**src/rtl/cr_file.sv**
```systemverilog
// cr_file: condition-register file with per-field pending scoreboard.
// Holds the architectural 32-bit CR (field 0 = cr[31:28]). Accepts 4-bit
// field writebacks from the ALU (wb0) and compare unit (wb1), reserves
// fields at issue, loads masked fields on mtcrf and supplies single CR bits
// with same-cycle writeback bypass.
// Ports:
//   clk, reset                       clock, synchronous active-high reset
//   iss_valid/iss_field/iss_ready    field reservation handshake
//   wb0_*/wb1_*                      field writeback ports (wb0 has priority)
//   mt_valid/mt_mask/mt_data/mt_ready mtcrf request (mask bit 7 = field 0)
//   rd_bc/rd_bit/rd_ready            CR bit read (rd_bc 0 = cr[31])
//   cr, busy, err                    registered CR, any-pending, sticky error
module cr_file (
  input  logic        clk,
  input  logic        reset,
  input  logic        iss_valid,
  input  logic [2:0]  iss_field,
  output logic        iss_ready,
  input  logic        wb0_valid,
  input  logic [2:0]  wb0_field,
  input  logic [3:0]  wb0_data,
  input  logic        wb1_valid,
  input  logic [2:0]  wb1_field,
  input  logic [3:0]  wb1_data,
  input  logic        mt_valid,
  input  logic [7:0]  mt_mask,
  input  logic [31:0] mt_data,
  output logic        mt_ready,
  input  logic [4:0]  rd_bc,
  output logic        rd_bit,
  output logic        rd_ready,
  output logic [31:0] cr,
  output logic        busy,
  output logic        err
);

  localparam int unsigned NFIELD = 8;
  localparam int unsigned FW     = 4;
  localparam int unsigned CRW    = NFIELD * FW;

  logic [CRW-1:0]    r_cr;
  logic [NFIELD-1:0] r_pend;
  logic              r_busy;
  logic              r_err;

  logic [NFIELD-1:0] w_hit0;     // wb0 targets field (index = field number)
  logic [NFIELD-1:0] w_hit1;
  logic [NFIELD-1:0] w_clr;      // pending fields retired this cycle
  logic [NFIELD-1:0] w_set;
  logic [NFIELD-1:0] w_mt_fld;   // mt_mask re-indexed by field number
  logic [NFIELD-1:0] w_pend_nxt;
  logic [CRW-1:0]    w_cr_nxt;
  logic              w_err_set;
  logic [2:0]        w_rd_f;
  logic [1:0]        w_rd_sel;

  // Decode writeback hits, clears, reservations and next CR image.
  always_comb begin
    w_hit0   = '0;
    w_hit1   = '0;
    w_mt_fld = '0;
    w_cr_nxt = r_cr;
    for (int f = 0; f < int'(NFIELD); f++) begin
      w_hit0[f]   = wb0_valid && (wb0_field == 3'(f));
      w_hit1[f]   = wb1_valid && (wb1_field == 3'(f));
      w_mt_fld[f] = mt_mask[NFIELD-1-f];
    end
    w_clr = (w_hit0 | w_hit1) & r_pend;

    iss_ready = !r_pend[iss_field] || w_hit0[iss_field] || w_hit1[iss_field];
    mt_ready  = ((w_mt_fld & r_pend & ~w_clr) == '0);
    w_set     = '0;
    if (iss_valid && iss_ready) w_set[iss_field] = 1'b1;
    w_pend_nxt = (r_pend & ~w_clr) | w_set;

    // mtcrf is younger than any retiring writeback, so it overrides it.
    for (int f = 0; f < int'(NFIELD); f++) begin
      if (w_clr[f]) begin
        if (w_hit0[f]) w_cr_nxt[(NFIELD-1-f)*FW +: FW] = wb0_data;
        else           w_cr_nxt[(NFIELD-1-f)*FW +: FW] = wb1_data;
      end
      if (mt_valid && mt_ready && w_mt_fld[f])
        w_cr_nxt[(NFIELD-1-f)*FW +: FW] = mt_data[(NFIELD-1-f)*FW +: FW];
    end

    w_err_set = ((w_hit0 | w_hit1) & ~r_pend) != '0
             || (wb0_valid && wb1_valid && (wb0_field == wb1_field));
  end

  // Bit read with bypass from a writeback that retires the read field.
  always_comb begin
    w_rd_f   = rd_bc[4:2];
    w_rd_sel = 2'(3 - int'(rd_bc[1:0]));
    rd_ready = !r_pend[w_rd_f] || w_clr[w_rd_f];
    if (w_clr[w_rd_f] && w_hit0[w_rd_f])
      rd_bit = wb0_data[w_rd_sel];
    else if (w_clr[w_rd_f])
      rd_bit = wb1_data[w_rd_sel];
    else
      rd_bit = r_cr[5'(31 - int'(rd_bc))];
  end

  // State registers.
  always_ff @(posedge clk) begin
    if (reset) begin
      r_cr   <= '0;
      r_pend <= '0;
      r_busy <= 1'b0;
      r_err  <= 1'b0;
    end else begin
      r_cr   <= w_cr_nxt;
      r_pend <= w_pend_nxt;
      r_busy <= |w_pend_nxt;
      r_err  <= r_err | w_err_set;
    end
  end

  assign cr   = r_cr;
  assign busy = r_busy;
  assign err  = r_err;

endmodule

```
**config.mk**
```make
export PLATFORM = ihp-sg13g2
export DESIGN_NAME = cr_file
export DESIGN_NICKNAME = d
export VERILOG_FILES = /design/src/rtl/cr_file.sv
export SDC_FILE = /design/constraint.sdc
export NUM_CORES = 1
export LEC_CHECK = 0
export ABC_AREA = 1
export BUFFER_PORTS_ARGS = -buffer_cell sg13g2_buf_2
export CORE_MARGIN = 20
export CORE_UTILIZATION = 56
export CTS_CLUSTER_DIAMETER = 200
export DETAILED_ROUTE_END_ITERATION = 10
export PLACE_DENSITY = 0.82
export REMOVE_ABC_BUFFERS = 1
export SETUP_SLACK_MARGIN = 0.15
export SKIP_CTS_REPAIR_TIMING = 1
export SLEW_MARGIN = 10
export SYNTH_ARGS = -nofsm -noshare
export SYNTH_HDL_FRONTEND = slang
export SYNTH_SLANG_ARGS = --single-unit
```
**constraint.sdc**
```tcl
create_clock -name clk -period 1.42 [get_ports clk]
set_input_delay 0.071 -clock clk [delete_from_list [all_inputs] [get_ports clk]]
set_output_delay 0.071 -clock clk [all_outputs]
set_load 0.05 [all_outputs]
```
### Yosys cells after proc, flatten, opt, wreduce, memory -nomap -nowiden

Index checks and enable logic that the tools add are counted.

* logic and storage cells: 140
* bits in registers: 42

* add/sub/neg operators: 2
* magnitude comparators: 5
* reduce and logical (&&, ||, !) cells: 49
* eq/ne operators: 15
* bitwise logic cells: 10
* muxes and demuxes: 48

Operators with widths (count)
* 4-bit 2-to-1 mux: 24
* 8-bit bitwise AND: 5
* 1-bit logical AND: 30
* 3-bit == test, second input constant: 8
* 1-bit binary-select mux with 3-bit select: 6
* 8-bit inverter: 2
* 8-bit bitwise OR: 2
* 2-bit nonzero test: 8
* 1-bit 2-to-1 mux: 13
* 3-bit by 2-bit == test with 1-bit output, second input constant: 4
* 8-bit zero test: 1
* 3-bit by 4-bit < comparator with 1-bit output, second input constant: 2
* 8-bit 2-to-1 mux: 1
* 8-bit nonzero test: 1
* 8-bit OR reduction: 1
* 5-bit by 7-bit < comparator with 1-bit output, second input constant: 1
* 3-bit by 1-bit == test with 1-bit output, second input constant: 2
* 3-bit zero test: 2
* 1-bit binary-select mux with 5-bit select: 1
* 5-bit subtractor, first input constant: 1
* 1-bit binary-select mux with 2-bit select: 2
* 1-bit logical OR: 4
* 1-bit demux with 3-bit select: 1
* 3-bit == test: 1
* 5 further kinds: 6

### Depth between registers and ports, before layout

Gate-level depths: netlist (run 1).

* word-level depth: 10
* mapped depth: 17

### Worst setup path after synthesis (run 1)

Ideal clock, no wire load.

* path type: in2out
* from: input port rd_bc[0]
* to: output port rd_bit
* data arrival time: 1.233 ns
* stages on the path: 10
* required time: 1.349 ns
* buffers on the path: 2
* slack: 0.116 ns
* cell sequence: buf_1 > inv_1 > buf_1 > o21ai_1 > a21oi_1 > o21ai_1 > nand3_1 > a21oi_1 > nor3_1 > a21oi_1

* word-level cells in the longest chain between the ends: 6
* elaborated cells on any way between the ends: 11
* classes of those cells: add/sub: 2; mux: 9

RTL lines
* from (decl): RTL line 29 `input logic [4:0] rd_bc,`
* 5-bit subtractor: RTL line 100 `rd_bit = r_cr[5'(31 - int'(rd_bc))];`
* 1-bit binary-select mux with 5-bit select: RTL line 100
* 1-bit 2-to-1 mux (not written as such) (2 in a row): RTL line 100
* 1-bit 2-to-1 mux: RTL line 97 `else if (w_clr[w_rd_f])`
* 1-bit 2-to-1 mux (*): RTL line 95 `if (w_clr[w_rd_f] && w_hit0[w_rd_f])`
* to (decl): RTL line 30 `output logic rd_bit,`

Mark *: on every way between the ends. The rest lies on a longest branch, timed or not. The select of a mux whose other input is x is not followed.

### Final worst setup path (run 1)

* from: input port wb0_field[0]
* to: register r_cr[21] (netlist: cr[21])

* word-level cells in the longest chain between the ends: 10
* elaborated cells on any way between the ends: 27
* classes of those cells: eq/ne: 7; mux: 3; bitwise: 4; reduce/logical: 13

RTL lines
* from (decl): RTL line 20 `input logic [2:0] wb0_field,`
* 3-bit by 1-bit == test with 1-bit output, or another cell as far along: RTL line 64 `w_hit0[f] = wb0_valid && (wb0_field == 3'(f));`
* 1-bit logical AND: RTL line 64
* 8-bit bitwise OR: RTL line 68 `w_clr = (w_hit0 | w_hit1) & r_pend;`
* 8-bit bitwise AND: RTL line 68
* 8-bit inverter: RTL line 71 `mt_ready = ((w_mt_fld & r_pend & ~w_clr) == '0);`
* 8-bit bitwise AND: RTL line 71
* 8-bit zero test: RTL line 71
* 1-bit logical AND (2 in a row): RTL line 82 `if (mt_valid && mt_ready && w_mt_fld[f])`
* 4-bit 2-to-1 mux or 2-bit nonzero test (tied branches)
* to (signal assigned): RTL line 111 `r_cr <= w_cr_nxt;`
* to (decl): RTL line 41 `logic [CRW-1:0] r_cr;`

Parallel ways exist; a longest one is shown, timed or not. The select of a mux whose other input is x is not followed.
A chain may end at the register's enable or synchronous reset.

==> results.cfg, run 1 <==
[run_status]
status = finished, final reports clean

[layout]
diodes = 0
register_area_um2 = 2080
nNetsFinal = 928
syn_to_final_growth_pct = 31.4
n_fill_cell = 616
multiInputGateArea_um2 = 4500
drive_above_1_share = 0.280
fin_cells = 864

[critical_path]
end_kind = flop
reg2reg_depth = 12
start_kind = input pin
critPathMaxStageDelay_ns = 0.15
cp_data_arrival_time_ns = 1.51
cp_slowest_cell = nor2b_2
crit_type = in -> reg
crit_chain = buf_2, inv_1, nor2_2, nand2_1, nand2_2, inv_1, nand3_1, nand2_1, nor2_2, nand3_1, buf_4, nor2b_2, buf_2, nand2b_1, o21ai_1, a21oi_1
cp_max_fo = 7
crit_required_ns = 1.54

[route]
wl_um = 20400
wire_per_inst_um = 23.6
avgViaCountPerCell = 5.93
via_count = 5122
drc_errors = 0
drtIter0Drc = 436
ant_nets = 0
drt-pass1-iter-count = 4

[place]
placed_cells = 811
gp_congestion = 0.555
numPortBuffers = 105
dpl.hpwl_um = 15900

[die]
ios = 106
dieHeight_um = 152
std_cell_rows = 29
core_area_um2 = 12300
taps = 0
chipWidth_um = 152
start_util = 0.577
dieArea_um2 = 23200

[synth]
syn_avg_cell_area_um2 = 11.2
ys_seq_area_frac = 0.291
synth.distinct_cells = 30
syn_inst = 633
syn_area_um2 = 7070
yosys_warnings = 1
ys_ff_latch = 42
synth_flop_cell = dfrbpq_1

[timing]
drv_fanout = 0
fin_crit_sh = 0.984
tightestPinTransition_ns = 0.236
setup_viol = 0
finalCriticalPeriod_ns = 1.40
fin_worst_skew_ns = 0.00884
slew_headroom = 0.906
slew_viol_final = 0
finalHoldViolations = 0
fmax_mhz = 716
rsz0062_at_grt = yes

[global_route]
grt_pass1_vias = 4455
grt_max_degree = 9
grt_pass1_wl_um = 28900
overflow = 0
grt_use_total = 0.108
antenna_found_initial = 0

[worst_hold_path]
min_delay_path_depth = 2
min_path_type = in -> reg

[power_and_ir_drop]
power_mw = 3.17
power_density_nw_per_um2 = 341
vdd_drop_max_mv = 4.40
leakagePower_nw = 236

[clock_tree]
cts.sinks = 42
htreeDepth = 3
clk_path_buf_depth = 2
clk_latency_ns = 0.24
cts.reportedPaths.clkPinSlew_ns = 0.05
cts-root-buf = buf_4
cts_tree = done
numCtsBuffers = 9

[flow_run]
cap_violations = 0
## registers in the layout, indices dropped and copies added (netlist names)
signal and flops:
cr 32, err 1, r_pend 8, busy 1
## synthesized netlist by cell type (all sizes together), types with 10 or more instances
library cell	number	area, um^2
nor2	80	621
nand2b	23	209
nand2	144	1090
nand3	48	435
and2	10	90.7
inv	56	321
nor3	10	90.7
buf	35	372
nor2b	20	207
o21ai	62	562
a21oi	81	757
dfrbpq	42	2060
## cells by family after synthesis
group,synth area share
flip-flops,0.291
buffers and inverters,0.0980
AND/OR/NAND/NOR,0.406
XOR/XNOR,0.00616
other,0.00103
AO/OA/AOI/OAI,0.198
## where the power goes
| part | internal [mW] | switching [mW] | total, mW |
|---|---|---|---|
| clock network | 0.246 | 0.307 | 0.554 |
| logic | 0.325 | 0.549 | 0.874 |
| registers | 1.70 | 0.0410 | 1.74 |
| total | 2.27 | 0.897 | 3.17 |
## routing by layer
metal | track usage | routed length (um) | part of all wire | vias to the layer above
Metal2 | 0.278 | 10300 | 0.51 | 2260
Metal5 | 0 | 4 | 0.00020 | -
Metal3 | 0.161 | 8140 | 0.40 | 355
Metal4 | 0.00945 | 1940 | 0.095 | 2
Metal1 | - | - | - | 2505
## critical path, delay by kind of cell
family | cells | cell delay (ns)
simple gates | 9 | 0.86
buf+inv | 5 | 0.46
compound gates | 2 | 0.14
## path summary, 6_finish.rpt
| check | start | endpoint | slack (ns) |
|---|---|---|---|
| worst min-delay path | reset | cr[21]$_SDFFE_PP0P_ | 0.01 |
| worst max-delay path | wb0_field[0] | cr[21]$_SDFFE_PP0P_ | 0.02 |
| worst max register to register | r_pend[1]$_SDFF_PP0_ | cr[21]$_SDFFE_PP0P_ | 0.05 |
| worst min register to register | cr[26]$_SDFFE_PP0P_ | cr[26]$_SDFFE_PP0P_ | 0.33 |
## placed cells by master (no fill, tap or decap), types with 4 or more instances in the layout
cell | Yosys | routed
nand3_1 | 48 | 48
dfrbpq_2 | 0 | 12
inv_2 | 6 | 10
nor2b_2 | 7 | 10
a21oi_2 | 4 | 13
buf_2 | 2 | 117
nand2_2 | 13 | 27
a21oi_1 | 77 | 68
o21ai_1 | 62 | 62
buf_1 | 21 | 82
buf_4 | 9 | 11
nand2b_1 | 23 | 23
nor3_1 | 10 | 7
inv_1 | 49 | 47
dfrbpq_1 | 42 | 30
nor2_2 | 11 | 26
inv_4 | 1 | 4
nand2_1 | 131 | 117
nand4_1 | 5 | 5
and2_1 | 10 | 10
a22oi_1 | 4 | 4
buf_8 | 3 | 8
nor2b_1 | 13 | 10
nor2_1 | 69 | 54
tiehi | 1 | 42
## layout make-up
class | instances | area share
Clock buffer | 9 | 0.0140
Clock inverter | 6 | 0.00351
Tie cell | 42 | 0.0328
Sequential cell | 42 | 0.224
Multi-Input combinational cell | 499 | 0.484
Inverter | 56 | 0.0384
Timing Repair Buffer | 210 | 0.203
## per-stage QoR
stage | utilization | area (um^2) | setup slack [ns] | setup TNS [ns] | hold slack [ns]
6_report | 0.758 | 9300 | 0.0225 | 0 | 0.0128
5_1_grt | 0.758 | 9300 | -0.0130 | -0.0200 | 0.00735
4_1_cts | 0.705 | 8650 | -0.0935 | -0.110 | 0.00539
3_5_place_dp | 0.692 | 8480 | -0.100 | -1.35 | 0.256
3_3_place_gp | 0.692 | 8480 | -0.0553 | -0.262 | 0.256
2_1_floorplan | - | 7000 | -0.130 | -1.49 | 0.124
Note: power is estimated with default switching activity, not from simulation.
==> inputs of run 2 (changes only) <==
==> constraint.sdc (replaced) <==
create_clock -name clk -period 1.39 [get_ports clk]
set_input_delay 0.278 -clock clk [delete_from_list [all_inputs] [get_ports clk]]
set_output_delay 0.278 -clock clk [all_outputs]
set_load 0.05 [all_outputs]
==> results.cfg, run 2 (synthesis results as in run 1) <==
[run_status]
status = complete, but fails checks
violations = setup timing

[place]
gp_congestion = 0.555
numPortBuffers = 105
dpl.hpwl_um = 16800
place_area_um2 = 9060
placed_cells = 874

[critical_path]
end_kind = primary output
cp_data_arrival_time_ns = 1.34
cp_max_fo = 4
start_kind = input pin
crit_type = in -> out
crit_required_ns = 1.11

[flow_run]
cap_violations = 0

[timing]
fin_worst_skew_ns = 0.00802
finalCriticalPeriod_ns = 1.61
finalHoldViolations = 0
tns_ns = -4.39
fmax_mhz = 620
setup_ws_ns = -0.223
fin_crit_sh = 1.16
setup_viol = 38
slew_headroom = 0.906
tightestPinTransition_ns = 0.236
slew_viol_final = 0
drv_fanout = 0
rsz0062_at_grt = yes

[power_and_ir_drop]
leakagePower_nw = 211
power_density_nw_per_um2 = 331
vdd_drop_max_mv = 8.24
power_mw = 3.38

[layout]
fin_cells = 921
nNetsFinal = 985
syn_to_final_growth_pct = 44.3
design_area_um2 = 10200
largest_reg_flops = 32
layout_common_cells = 120 x buf_1, 113 x buf_2, 99 x nand2_1
diodes = 0
drive_above_1_share = 0.305
post-route-util = 0.833
layout_commonest_cell = buf_1

[clock_tree]
htreeDepth = 3
numCtsBuffers = 9
cts.reportedPaths.clkPinSlew_ns = 0.05
clk_path_buf_depth = 2
cts_tree = done
cts-root-buf = buf_4
clk_latency_ns = 0.24
cts.sinks = 42

[die]
core_area_um2 = 12300
dieArea_um2 = 23200
ios = 106
dieHeight_um = 152
std_cell_rows = 29
taps = 0
chipWidth_um = 152
start_util = 0.577

[global_route]
antenna_found_initial = 0
overflow = 0
grt_pass1_vias = 4802
grt_pass1_wl_um = 30200
grt_max_degree = 9
grt_use_total = 0.113

[route]
wl_metal4_um = 2930
metal2Wirelength_um = 11100
wl_um = 22800
drtIter0Drc = 585
drt-pass1-iter-count = 8
wl_metal3_um = 8620
ant_nets = 0
wire_per_inst_um = 24.7
via_count = 5564
avgViaCountPerCell = 6.04
drc_errors = 0

[worst_hold_path]
min_path_type = in -> reg
## run 2: changes by cell type in the layout (fill, tap and decap cells not counted), sizes merged
cell	before	now
dlygate4sd3	1	0
buf	218	276
## run 2: path summary, 6_finish.rpt
path                            slack, ns  depth (start not counted)                   to            startpoint
worst min register to register       0.33                          2  cr[17]$_SDFFE_PP0P_   cr[17]$_SDFFE_PP0P_
worst max-delay path                -0.22                         14               rd_bit             wb0_valid
worst min-delay path                 0.23                          3   cr[7]$_SDFFE_PP0P_            mt_data[7]
worst max register to register      -0.07                         13   cr[6]$_SDFFE_PP0P_  r_pend[4]$_SDFF_PP0_
## run 2: critical path, stage by stage
cell and delay, ns:
buf_16 0.05, inv_4 0.02, nor2_2 0.12, nand2_2 0.10, nand2_2 0.08, inv_2 0.04
nor2_2 0.07, inv_2 0.04, o21ai_1 0.11, nand3_1 0.11, nand2_2 0.07, nor3_2 0.05
a21oi_2 0.09, buf_8 0.11
## run 2: cell type report
type | count | area (um^2)
Tie cell | 42 | 305
Clock buffer | 9 | 131
Sequential cell | 42 | 2060
Fill cell | 497 | 2050
Inverter | 56 | 363
Timing Repair Buffer | 267 | 2700
Multi-Input combinational cell | 499 | 4620
Clock inverter | 6 | 32.7
## run 2: power breakdown
| group | switching [mW] | internal, mW | total [mW] |
|---|---|---|---|
| logic | 0.602 | 0.425 | 1.03 |
| registers | 0.0410 | 1.73 | 1.78 |
| clock network | 0.320 | 0.252 | 0.572 |
## run 2: per-stage QoR
stage / setup slack (ns) / hold slack [ns]
after floorplan: -0.370 / 0.320
after global placement: -0.267 / 0.309
after detailed placement: -0.414 / 0.309
after CTS: -0.353 / 0.215
after global routing: -0.304 / 0.206
final: -0.223 / 0.228
## run 2: per-layer routing
| metal | share of wire | track usage | vias up |
|---|---|---|---|
| Metal1 | - | - | 2622 |
| Metal2 | 0.49 | 0.291 | 2465 |
| Metal3 | 0.38 | 0.168 | 465 |
| Metal4 | 0.13 | 0.0102 | 12 |
| Metal5 | 0.0045 | 0 | - |
